$ cat config.mk
export PLATFORM = ihp-sg13g2
export DESIGN_NAME = icache_refill_ctrl_flat
export DESIGN_NICKNAME = d
export VERILOG_FILES = /design/src/rtl/icache_refill_ctrl_pkg.sv /design/src/rtl/icache_refill_ctrl_if.sv /design/src/rtl/icache_fill_buffer.sv /design/src/rtl/icache_refill_ctrl.sv /design/src/flat_wrapper.sv
export SDC_FILE = /design/constraint.sdc
export NUM_CORES = 1
export LEC_CHECK = 0
export BUFFER_PORTS_ARGS = -buffer_cell sg13g2_buf_2
export CELL_PAD_IN_SITES_DETAIL_PLACEMENT = 0
export CELL_PAD_IN_SITES_GLOBAL_PLACEMENT = 1
export CORE_ASPECT_RATIO = 0.7
export CORE_MARGIN = 24
export CORE_UTILIZATION = 42
export CTS_CLUSTER_SIZE = 5
export DETAILED_ROUTE_END_ITERATION = 12
export GPL_TIMING_DRIVEN = 0
export PLACE_DENSITY = 0.95
export SYNTH_ARGS = -nofsm -noshare
export SYNTH_HDL_FRONTEND = slang
export SYNTH_SLANG_ARGS = --single-unit
$ cat constraint.sdc
create_clock -name clk -period 2.21 [get_ports clk]
set_input_delay 0.1105 -clock clk [delete_from_list [all_inputs] [get_ports clk]]
set_output_delay 0.1105 -clock clk [all_outputs]
set_load 0.01 [all_outputs]
$ cat src/rtl/icache_refill_ctrl_pkg.sv
`default_nettype none
// ============================================================================
//  Module   : icache_refill_ctrl_pkg
//  Brief    : Shared widths, FSM encoding and word-select helper for the
//             instruction-cache refill controller.
//  Revision : 1.0  initial release
// ============================================================================
package icache_refill_ctrl_pkg;

    localparam int ADDR_W      = 32;
    localparam int WORD_W      = 32;
    localparam int BLOCK_WORDS = 4;
    localparam int OFFSET_W    = $clog2(BLOCK_WORDS * WORD_W / 8);
    localparam int BLKADDR_W   = ADDR_W - OFFSET_W;
    localparam int CNT_W       = $clog2(BLOCK_WORDS);
    localparam int LINE_W      = BLOCK_WORDS * WORD_W;

    typedef enum logic [1:0] {
        ST_IDLE   = 2'd0,
        ST_FETCH  = 2'd1,
        ST_FILL   = 2'd2,
        ST_REPLAY = 2'd3
    } state_t;

    // Word 0 of a block sits in the least-significant bits.
    function automatic logic [WORD_W-1:0] select_word(
        input logic [LINE_W-1:0] line,
        input logic [CNT_W-1:0]  idx
    );
        return line[int'(idx) * WORD_W +: WORD_W];
    endfunction

endpackage
`default_nettype wire

$ cat src/rtl/icache_refill_ctrl_if.sv
`default_nettype none
// ============================================================================
//  Module   : icache_refill_ctrl_if
//  Brief    : Fetch, SRAM and instruction-memory signals of the refill
//             controller; master = controller side, slave = environment.
//  Revision : 1.0  initial release
// ============================================================================
interface icache_refill_ctrl_if;
    import icache_refill_ctrl_pkg::*;

    logic                 cpu_req;
    logic [ADDR_W-1:0]    cpu_addr;
    logic [WORD_W-1:0]    cpu_instr;
    logic                 cpu_valid;
    logic                 cpu_stall;
    logic                 sram_ren;
    logic                 sram_wen;
    logic [BLKADDR_W-1:0] sram_block_addr;
    logic [LINE_W-1:0]    sram_wdata;
    logic                 sram_hit;
    logic [LINE_W-1:0]    sram_rdata;
    logic                 mem_req;
    logic [ADDR_W-1:0]    mem_addr;
    logic                 mem_rvalid;
    logic [WORD_W-1:0]    mem_rdata;
    logic [31:0]          miss_count;

    modport master (
        input  cpu_req, cpu_addr, sram_hit, sram_rdata, mem_rvalid, mem_rdata,
        output cpu_instr, cpu_valid, cpu_stall, sram_ren, sram_wen,
               sram_block_addr, sram_wdata, mem_req, mem_addr, miss_count
    );

    modport slave (
        output cpu_req, cpu_addr, sram_hit, sram_rdata, mem_rvalid, mem_rdata,
        input  cpu_instr, cpu_valid, cpu_stall, sram_ren, sram_wen,
               sram_block_addr, sram_wdata, mem_req, mem_addr, miss_count
    );

endinterface
`default_nettype wire

$ cat src/rtl/icache_fill_buffer.sv
`default_nettype none
// ============================================================================
//  Module   : icache_fill_buffer
//  Brief    : Beat counter and word-indexed block assembly buffer for refills.
//  Revision : 1.0  initial release
// ============================================================================
module icache_fill_buffer
    import icache_refill_ctrl_pkg::*;
(
    input  wire logic              clk,
    input  wire logic              rst,
    input  wire logic              i_clear,
    input  wire logic              i_beat_valid,
    input  wire logic [WORD_W-1:0] i_beat_data,
    output logic      [CNT_W-1:0]  o_count,
    output logic                   o_last_beat,
    output logic      [LINE_W-1:0] o_line
);

    logic [CNT_W-1:0] r_count;

    // Counter wraps to 0 on the last beat because BLOCK_WORDS is a power of 2.
    always_ff @(posedge clk) begin
        if (rst) begin
            r_count <= '0;
        end else if (i_clear) begin
            r_count <= '0;
        end else if (i_beat_valid) begin
            r_count <= r_count + 1'b1;
        end
    end

    generate
        for (genvar gi = 0; gi < BLOCK_WORDS; gi++) begin : g_word
            logic [WORD_W-1:0] r_word;

            always_ff @(posedge clk) begin
                if (rst) begin
                    r_word <= '0;
                end else if (i_beat_valid && (r_count == CNT_W'(gi))) begin
                    r_word <= i_beat_data;
                end
            end

            assign o_line[gi*WORD_W +: WORD_W] = r_word;
        end
    endgenerate

    assign o_count     = r_count;
    assign o_last_beat = (r_count == CNT_W'(BLOCK_WORDS - 1));

endmodule
`default_nettype wire

$ cat src/rtl/icache_refill_ctrl.sv
`default_nettype none
// ============================================================================
//  Module   : icache_refill_ctrl
//  Brief    : I-cache controller: zero-latency hits, beat-wise block refill
//             from instruction memory, SRAM fill and lookup replay.
//  Revision : 1.0  initial release
// ============================================================================
module icache_refill_ctrl
    import icache_refill_ctrl_pkg::*;
(
    input  wire logic             clk,
    input  wire logic             rst,
    icache_refill_ctrl_if.master  bus
);

    state_t                r_state;
    state_t                w_state_nxt;
    logic [BLKADDR_W-1:0]  r_blk_addr;
    logic [31:0]           r_miss_count;

    logic                  w_miss_inc;
    logic                  w_clear;
    logic                  w_beat;
    logic                  w_latch;
    logic [CNT_W-1:0]      w_count;
    logic                  w_last;
    logic [LINE_W-1:0]     w_line;
    logic [WORD_W-1:0]     w_sel_word;
    logic [BLKADDR_W-1:0]  w_req_blk;

    logic                  w_cpu_valid;
    logic                  w_cpu_stall;
    logic [WORD_W-1:0]     w_cpu_instr;
    logic                  w_sram_ren;
    logic                  w_sram_wen;
    logic [BLKADDR_W-1:0]  w_sram_block_addr;
    logic [LINE_W-1:0]     w_sram_wdata;
    logic                  w_mem_req;
    logic [ADDR_W-1:0]     w_mem_addr;

    icache_fill_buffer u_fill_buffer (
        .clk          (clk),
        .rst          (rst),
        .i_clear      (w_clear),
        .i_beat_valid (w_beat),
        .i_beat_data  (bus.mem_rdata),
        .o_count      (w_count),
        .o_last_beat  (w_last),
        .o_line       (w_line)
    );

    assign w_req_blk  = bus.cpu_addr[ADDR_W-1:OFFSET_W];
    assign w_sel_word = select_word(bus.sram_rdata, bus.cpu_addr[OFFSET_W-1:2]);

    // Every output stays at 0 while rst is high, even mid-refill.
    always_comb begin
        w_state_nxt       = r_state;
        w_miss_inc        = 1'b0;
        w_clear           = 1'b0;
        w_beat            = 1'b0;
        w_latch           = 1'b0;
        w_cpu_valid       = 1'b0;
        w_cpu_stall       = 1'b0;
        w_cpu_instr       = '0;
        w_sram_ren        = 1'b0;
        w_sram_wen        = 1'b0;
        w_sram_block_addr = '0;
        w_sram_wdata      = '0;
        w_mem_req         = 1'b0;
        w_mem_addr        = '0;
        if (!rst) begin
            unique case (r_state)
                ST_IDLE: begin
                    w_sram_ren        = bus.cpu_req;
                    w_sram_block_addr = w_req_blk;
                    if (bus.cpu_req && bus.sram_hit) begin
                        w_cpu_valid = 1'b1;
                        w_cpu_instr = w_sel_word;
                    end else if (bus.cpu_req) begin
                        w_cpu_stall = 1'b1;
                        w_latch     = 1'b1;
                        w_clear     = 1'b1;
                        w_miss_inc  = 1'b1;
                        w_state_nxt = ST_FETCH;
                    end
                end
                ST_FETCH: begin
                    w_cpu_stall = 1'b1;
                    w_mem_req   = 1'b1;
                    w_mem_addr  = {r_blk_addr, w_count, 2'b00};
                    w_beat      = bus.mem_rvalid;
                    if (bus.mem_rvalid && w_last) begin
                        w_state_nxt = ST_FILL;
                    end
                end
                ST_FILL: begin
                    w_cpu_stall       = 1'b1;
                    w_sram_wen        = 1'b1;
                    w_sram_block_addr = r_blk_addr;
                    w_sram_wdata      = w_line;
                    w_state_nxt       = ST_REPLAY;
                end
                ST_REPLAY: begin
                    w_sram_ren        = 1'b1;
                    w_sram_block_addr = r_blk_addr;
                    if (bus.sram_hit) begin
                        w_cpu_valid = 1'b1;
                        w_cpu_instr = w_sel_word;
                        w_state_nxt = ST_IDLE;
                    end else begin
                        // Fill did not stick: count it as a fresh miss and refetch.
                        w_cpu_stall = 1'b1;
                        w_clear     = 1'b1;
                        w_miss_inc  = 1'b1;
                        w_state_nxt = ST_FETCH;
                    end
                end
                default: w_state_nxt = ST_IDLE;
            endcase
        end
    end

    always_ff @(posedge clk) begin
        if (rst) begin
            r_state      <= ST_IDLE;
            r_blk_addr   <= '0;
            r_miss_count <= '0;
        end else begin
            r_state <= w_state_nxt;
            if (w_latch) begin
                r_blk_addr <= w_req_blk;
            end
            if (w_miss_inc && (r_miss_count != '1)) begin
                r_miss_count <= r_miss_count + 32'd1;
            end
        end
    end

    assign bus.cpu_valid       = w_cpu_valid;
    assign bus.cpu_stall       = w_cpu_stall;
    assign bus.cpu_instr       = w_cpu_instr;
    assign bus.sram_ren        = w_sram_ren;
    assign bus.sram_wen        = w_sram_wen;
    assign bus.sram_block_addr = w_sram_block_addr;
    assign bus.sram_wdata      = w_sram_wdata;
    assign bus.mem_req         = w_mem_req;
    assign bus.mem_addr        = w_mem_addr;
    assign bus.miss_count      = r_miss_count;

endmodule
`default_nettype wire

$ cat src/flat_wrapper.sv
// flat-port wrapper written by rule: the top's interface ports become plain ports
module icache_refill_ctrl_flat import icache_refill_ctrl_pkg::*;
  (clk, rst, bus_cpu_req, bus_cpu_addr, bus_sram_hit, bus_sram_rdata, bus_mem_rvalid, bus_mem_rdata, bus_cpu_instr, bus_cpu_valid, bus_cpu_stall, bus_sram_ren, bus_sram_wen, bus_sram_block_addr, bus_sram_wdata, bus_mem_req, bus_mem_addr, bus_miss_count);
  icache_refill_ctrl_if bus_i ();
  input  wire logic clk;
  input  wire logic rst;
  input wire logic [$bits(bus_i.cpu_req)-1:0] bus_cpu_req;
  input wire logic [$bits(bus_i.cpu_addr)-1:0] bus_cpu_addr;
  input wire logic [$bits(bus_i.sram_hit)-1:0] bus_sram_hit;
  input wire logic [$bits(bus_i.sram_rdata)-1:0] bus_sram_rdata;
  input wire logic [$bits(bus_i.mem_rvalid)-1:0] bus_mem_rvalid;
  input wire logic [$bits(bus_i.mem_rdata)-1:0] bus_mem_rdata;
  output wire logic [$bits(bus_i.cpu_instr)-1:0] bus_cpu_instr;
  output wire logic [$bits(bus_i.cpu_valid)-1:0] bus_cpu_valid;
  output wire logic [$bits(bus_i.cpu_stall)-1:0] bus_cpu_stall;
  output wire logic [$bits(bus_i.sram_ren)-1:0] bus_sram_ren;
  output wire logic [$bits(bus_i.sram_wen)-1:0] bus_sram_wen;
  output wire logic [$bits(bus_i.sram_block_addr)-1:0] bus_sram_block_addr;
  output wire logic [$bits(bus_i.sram_wdata)-1:0] bus_sram_wdata;
  output wire logic [$bits(bus_i.mem_req)-1:0] bus_mem_req;
  output wire logic [$bits(bus_i.mem_addr)-1:0] bus_mem_addr;
  output wire logic [$bits(bus_i.miss_count)-1:0] bus_miss_count;
  assign bus_i.cpu_req = bus_cpu_req;
  assign bus_i.cpu_addr = bus_cpu_addr;
  assign bus_i.sram_hit = bus_sram_hit;
  assign bus_i.sram_rdata = bus_sram_rdata;
  assign bus_i.mem_rvalid = bus_mem_rvalid;
  assign bus_i.mem_rdata = bus_mem_rdata;
  assign bus_cpu_instr = bus_i.cpu_instr;
  assign bus_cpu_valid = bus_i.cpu_valid;
  assign bus_cpu_stall = bus_i.cpu_stall;
  assign bus_sram_ren = bus_i.sram_ren;
  assign bus_sram_wen = bus_i.sram_wen;
  assign bus_sram_block_addr = bus_i.sram_block_addr;
  assign bus_sram_wdata = bus_i.sram_wdata;
  assign bus_mem_req = bus_i.mem_req;
  assign bus_mem_addr = bus_i.mem_addr;
  assign bus_miss_count = bus_i.miss_count;
  icache_refill_ctrl u_core (.clk(clk), .rst(rst), .bus(bus_i));
endmodule
==> impl_metrics.tcl, run 1 <==
set metrics [dict create \
    dp_hpwl_um 54500 \
    endpoint "bus_sram_wdata[37]" \
    root_buffer "buf_8" \
    synth_flop_cell "dfrbpq_1" \
    pwr_density_cell_nw_per_um2 310 \
    rr_endpoint "u_core.bus.miss_count[21]" \
    wl_per_cell_um 31.4 \
    fin_setup_tns_ns 0 \
    clock_latency_ns 0.38 \
    setup_violations 0 \
    antenna_found_initial 0 \
    fmax_ghz 0.491 \
    cap_violations 0 \
    startpoint "u_core.r_state[1]" \
    synth-seq-cells 192 \
    io_pins 454 \
    p_leak_nw 1220 \
    viasPerCell 5.35 \
    antenna_cells 0 \
    die_y_um 227 \
    drtIter0Drc 545 \
    criticalPathCategory "reg -> out" \
    dpl_cell_area_um2 25400 \
    drv_fanout 1 \
    critPathRequiredTime_ns 2.10 \
    nNetsFinal 2263 \
    dr.pass1.iters 5 \
    yosysTopAreaCell "dfrbpq_1" \
    numPortBuffers 445 \
    reg2reg_setup_slack_ns 0.42 \
    grt_max_degree 17 \
    critPathMaxFanout 8 \
    final_max_slew_viol_count 0 \
    drive_gt1_share_pct 26.6 \
    htreeDepth 5 \
    min-delay-start "bus_mem_rvalid" \
    cts_tree "done" \
    maxSlewHeadroom_pct 80.9 \
    post-route-period-util_pct 92.2 \
    ff2ff_path_depth 11 \
    gp_congestion 0.638 \
    ir_drop_mv 7.38 \
    fin_area_um2 27900 \
    clk_pin_slew_ns 0.03 \
    worst_slew_pin_slew_ns 0.478 \
    grt.overflow.total 0 \
    wirelength_um 64800 \
    whs_path_depth 4 \
    drc 0 \
    yosysTopAreaCellShare_pct 48.8 \
    dieArea_um2 69100 \
    critical_path.startpoint_type "register" \
    hold_viol 0 \
    ys_seq_area_share_pct 48.8 \
    cts_buffer_depth 3 \
    rows 46 \
    synth_area_um2 19300 \
    ant_nets 0 \
    grt_first_pass_wirelength_um 92600 \
    rsz0062_at_grt "no" \
    cts_num_sinks 192 \
    cp-end-kind "output port" \
    floorplan.core_area_um2 44500 \
    syn_area_per_cell_um2 15.7 \
    post-place-ws_ns 0.315 \
    synth_most_common_cell "nand2_1" \
    first_global_vias 11605 \
    cts_buffers 49 \
    ys_warn_count 1 \
    clock_skew_ns 0.0116 \
    ys_top_cells_by_area "dfrbpq_1, nand2_1, and2_1" \
    violations "max-fanout violations" \
    ys_types 33 \
    vias 11046 \
    n_tap_cell 0 \
    synth_cells 1229 \
    die_w_um 304 \
    cp.arrival_ns 1.93 \
    setup_slack_ns 0.171 \
    grtUsageTotal_pct 11.9 \
    syn2layout_area_growth_pct 44.5 \
    hp-class "in -> reg" \
    status "complete, but fails checks" \
    initial_core_util_pct 43.4 \
    ys_top_cells_by_count "nand2_1, dfrbpq_1, and2_1, a21oi_1, buf_1" \
    fin_crit_ns 2.04 \
    r2r_start "u_core.r_state[0]" \
    cts_setup_buffers 0 \
]
[registers in the layout, indices dropped and copies added, names as in the netlist]
name,cells
u_core.bus.miss_count,32
u_core.r_blk_addr,28
u_core.r_state,2
u_core.u_fill_buffer.g_word.r_word,128
u_core.u_fill_buffer.o_count,2
[metrics by stage]
| stage | total power, mW | instances | utilization (%) | hold slack, ns |
|---|---|---|---|---|
| global route | 8.86 | 2064 | 62.6 | 0.0602 |
| detailed placement | 5.34 | 1955 | 57.0 | 0.285 |
| global placement | 5.30 | 1866 | 55.6 | 0.281 |
| CTS | 8.66 | 2064 | 62.6 | 0.0290 |
| floorplan | 5.06 | 1421 | - | 0.206 |
| finish | 8.64 | 2064 | 62.6 | 0.0648 |
[critical path, stage by stage (launching register included)]
cell and delay (ns):
dfrbpq_1 0.19, buf_8 0.08, nor2b_1 0.11, nor2b_1 0.14
buf_1 0.11, buf_1 0.12, buf_2 0.16, buf_1 0.19
buf_2 0.20, and2_1 0.15, buf_2 0.11
[area by class of cell]
class / count / area (um^2)
sequential: 192 / 9410
clock buffer: 49 / 1500
timing repair buffer: 594 / 5670
tie: 194 / 1410
fill: 2327 / 16600
inverter: 34 / 191
multi-input combinational: 897 / 8780
buffer: 104 / 905
[cells in the final DEF, fill, tap and decap left out, drive strengths merged, types with 32 or more instances in the layout]
cell type	instances
a21oi	129
and2	168
buf	687
dfrbpq	192
dlygate4sd3	60
inv	34
mux4	32
nand2	331
nor2	38
nor2b	40
o21ai	38
tiehi	192
[cells by family after synthesis]
kind of cell	synth area share, %
and+or+nand+nor	27.5
DFF	48.8
muxes	6.32
other	0.0753
AOI/OAI and AO/OA	9.56
xor gates and xnor gates	2.03
buffers and inverters	5.68
[worst min-delay path by stage]
stage | end | slack [ns]
2_1_floorplan | u_core.u_fill_buffer.g_word[3].r_word[0] | 0.21
3_3_place_gp | u_core.u_fill_buffer.g_word[3].r_word[22] | 0.28
3_5_place_dp | u_core.u_fill_buffer.g_word[3].r_word[27] | 0.29
4_1_cts | u_core.bus.miss_count[10] | 0.03
5_1_grt | u_core.bus.miss_count[10] | 0.06
6_report | u_core.r_state[1] | 0.06
[per-layer routing]
metal	share of wire (%)	GRT usage (%)	up-vias	wire, um
Metal5	0.0015	0	-	1
Metal4	2.5	0.106	2	1630
Metal3	49	21.3	257	32000
Metal2	48	26.8	5080	31100
Metal1	-	-	5707	-
[power by group]
part           internal, mW  switching, mW  total [mW]
logic                 0.319          0.306       0.625
registers              4.74         0.0125        4.76
clock network          2.15           1.11        3.26
[what timing repair did]
| item | 4_1_cts | 5_1_grt |
|---|---|---|
| gates resized for setup | 0 | 8 |
| endpoints found under the setup margin | 0 | 61 |
| hold endpoints to repair | 156 | 0 |
| hold buffers | 60 | 0 |
Note: power is estimated with default switching activity, not from simulation.
==> run 2, diff against run 1 <==
--- a/config.mk
+++ b/config.mk
@@ -10,11 +10,12 @@
 export CELL_PAD_IN_SITES_GLOBAL_PLACEMENT = 1
 export CORE_ASPECT_RATIO = 0.7
 export CORE_MARGIN = 24
-export CORE_UTILIZATION = 42
+export CORE_UTILIZATION = 43
 export CTS_CLUSTER_SIZE = 5
 export DETAILED_ROUTE_END_ITERATION = 12
 export GPL_TIMING_DRIVEN = 0
 export PLACE_DENSITY = 0.95
 export SYNTH_ARGS = -nofsm -noshare
 export SYNTH_HDL_FRONTEND = slang
+export SYNTH_HIERARCHICAL = 1
 export SYNTH_SLANG_ARGS = --single-unit
==> impl_metrics.tcl, run 2 <==
set metrics [dict create \
    status "complete, but fails checks" \
    violations "max-fanout violations" \
    path_common_cell "buf_2" \
    synth_flop_cell "dfrbpq_1" \
    ys_top_cells_by_count "dfrbpq_1, nor2b_1, and2_1, nand2_1, mux2_1" \
    ys_types 36 \
    cap_violations 0 \
    critical_path.startpoint_type "register" \
    grt_first_pass_wirelength_um 91700 \
    grt_max_degree 17 \
    drive_gt1_share_pct 27.2 \
    io_pins 454 \
    dr.pass1.iters 4 \
    drc 0 \
    root_buffer "buf_8" \
    cts_buffer_depth 3 \
    clock_skew_ns 0.00611 \
    dp_hpwl_um 53900 \
    yosysTopAreaCell "dfrbpq_1" \
    antenna_cells 0 \
    numPortBuffers 446 \
    drtIter0Drc 616 \
    setup_violations 0 \
    synth_area_um2 20100 \
    dpl_cell_area_um2 26200 \
    setup_slack_ns 0.163 \
    n_tap_cell 0 \
    cts_tree "done" \
    criticalPathCategory "reg -> out" \
    ys_seq_area_share_pct 46.7 \
    grtUsageTotal_pct 11.7 \
    p_leak_nw 1280 \
    antenna_found_initial 0 \
    critPathRequiredTime_ns 2.10 \
    gp_congestion 0.655 \
    fmax_ghz 0.488 \
    wl_per_cell_um 32.0 \
    initial_core_util_pct 43.9 \
    hp-class "in -> reg" \
    floorplan.core_area_um2 45900 \
    syn2layout_area_growth_pct 42.8 \
    cp.arrival_ns 1.94 \
    die_y_um 229 \
    cp-end-kind "output port" \
    synth-seq-cells 192 \
    final_common_cell "buf_2" \
    post-route-period-util_pct 92.6 \
    layout_common_cells "buf_2, dfrbpq_1, tiehi" \
    maxSlewHeadroom_pct 80.6 \
    reg2reg_setup_slack_ns 0.19 \
    cts_buffers 49 \
    clk_pin_slew_ns 0.03 \
    largest_reg_flops 128 \
    rsz0062_at_grt "no" \
    ys_warn_count 5 \
    critPathMaxFanout 8 \
    crit_path_cell_trace "buf_4 -> nand2b_1 -> o21ai_1 -> buf_2 -> buf_4 -> buf_2 -> nand2_2 -> buf_2 -> buf_2 -> nor2b_1 -> buf_2" \
    max_stage_delay_ns 0.17 \
    grt.overflow.total 0 \
    pwr_density_cell_nw_per_um2 303 \
    ys_top_cells_by_area "dfrbpq_1, mux2_1, nor2b_1" \
    cp_slowest_cell "dfrbpq_1" \
    vias 10789 \
    wirelength_um 64500 \
    dieArea_um2 70300 \
    clock_latency_ns 0.37 \
    fin_setup_tns_ns 0 \
    cts_num_sinks 192 \
    post-place-ws_ns 0.00245 \
    fin_area_um2 28800 \
    crit_buf_inv 7 \
    drv_fanout 1 \
    htreeDepth 5 \
    rows 47 \
    synth_cells 1179 \
    hold_viol 0 \
    max_flop_register "u_core/u_fill_buffer/g_word.r_word" \
    fin_crit_ns 2.05 \
    worst_slew_pin_slew_ns 0.487 \
    synth_most_common_cell "dfrbpq_1" \
    nNetsFinal 2213 \
    viasPerCell 5.36 \
    yosysTopAreaCellShare_pct 46.7 \
    syn_area_per_cell_um2 17.1 \
    first_global_vias 11479 \
    ant_nets 0 \
    final_max_slew_viol_count 0 \
    cp_top_family "buffers and inverters" \
    ir_drop_mv 10.8 \
    die_w_um 307 \
]
run 2: changes by cell type after synthesis, sizes merged, moves of 24 or more:
cell,change
a21oi,-44
mux2,+104
nand2,-196
nor2b,+129
o21ai,-24
xor2,-25
run 2: final timing paths:
kind	from	to	cells past startpoint
setup / recovery	u_core/r_state[0]	bus_cpu_instr[28]	11
hold / removal	rst	u_core/r_blk_addr[2]	4
setup reg to reg	u_core/r_state[1]	u_core/u_fill_buffer/g_word[0].r_word[9]	12
hold reg to reg	u_core/u_fill_buffer/g_word[3].r_word[7]	u_core/u_fill_buffer/g_word[3].r_word[7]	2
run 2: stage by stage:
step | power [mW] | hold WS [ns] | cells | util (%)
after global routing | 8.94 | 0.0811 | 2014 | 62.7
after CTS | 8.73 | 0.0743 | 2008 | 62.5
final | 8.70 | 0.0950 | 2014 | 62.7
after global placement | 5.37 | 0.284 | 1816 | 55.7
after detailed placement | 5.40 | 0.288 | 1898 | 57.0
after floorplan | 5.12 | 0.216 | 1370 | -
run 2: timing repair:
item,4_1_cts,5_1_grt
pin swaps,1,2
cloned,0,0
endpoints found under the setup margin,79,110
resized for setup,3,3
endpoints found under the hold margin,61,0
hold buffers,61,0
setup buffers,0,4
run 2: cells by family (layout without fill, tap and decap cells):
logic type	after synthesis	count (layout)	synth area share (%)
simple gates	572	572	25.1
flops	192	192	46.7
buf+inv	144	788	6.30
mux	136	136	15.4
compound gates	130	130	6.20
other cells	3	194	0.108
xor+xnor	2	2	0.144
run 2: worst register-to-register path: cells and delay by family, from the launching register on:
family	cells	stage delay, ns
buffers and inverters	7	0.84
DFF	1	0.16
muxes	1	0.24
and+or+nand+nor	4	0.66
run 2: layout make-up:
cell class,count,area (um^2)
inverter,40,230
clock buffer,49,1500
fill,2343,17100
multi-input combinational,840,9460
sequential,192,9410
buffer,104,1040
timing repair buffer,595,5710
tie,194,1410
run 2: metal layers:
metal,track usage (%),vias to the layer above,routed length (um)
Metal1,-,5587,-
Metal2,27.4,4958,32400
Metal3,20.0,242,30400
Metal4,0.309,2,1660
Metal5,0,-,2
run 2: power by group:
group | switching, mW | internal [mW]
sequential | 0.0162 | 4.75
clock | 1.11 | 2.15
combinational | 0.321 | 0.354
total | 1.45 | 7.26
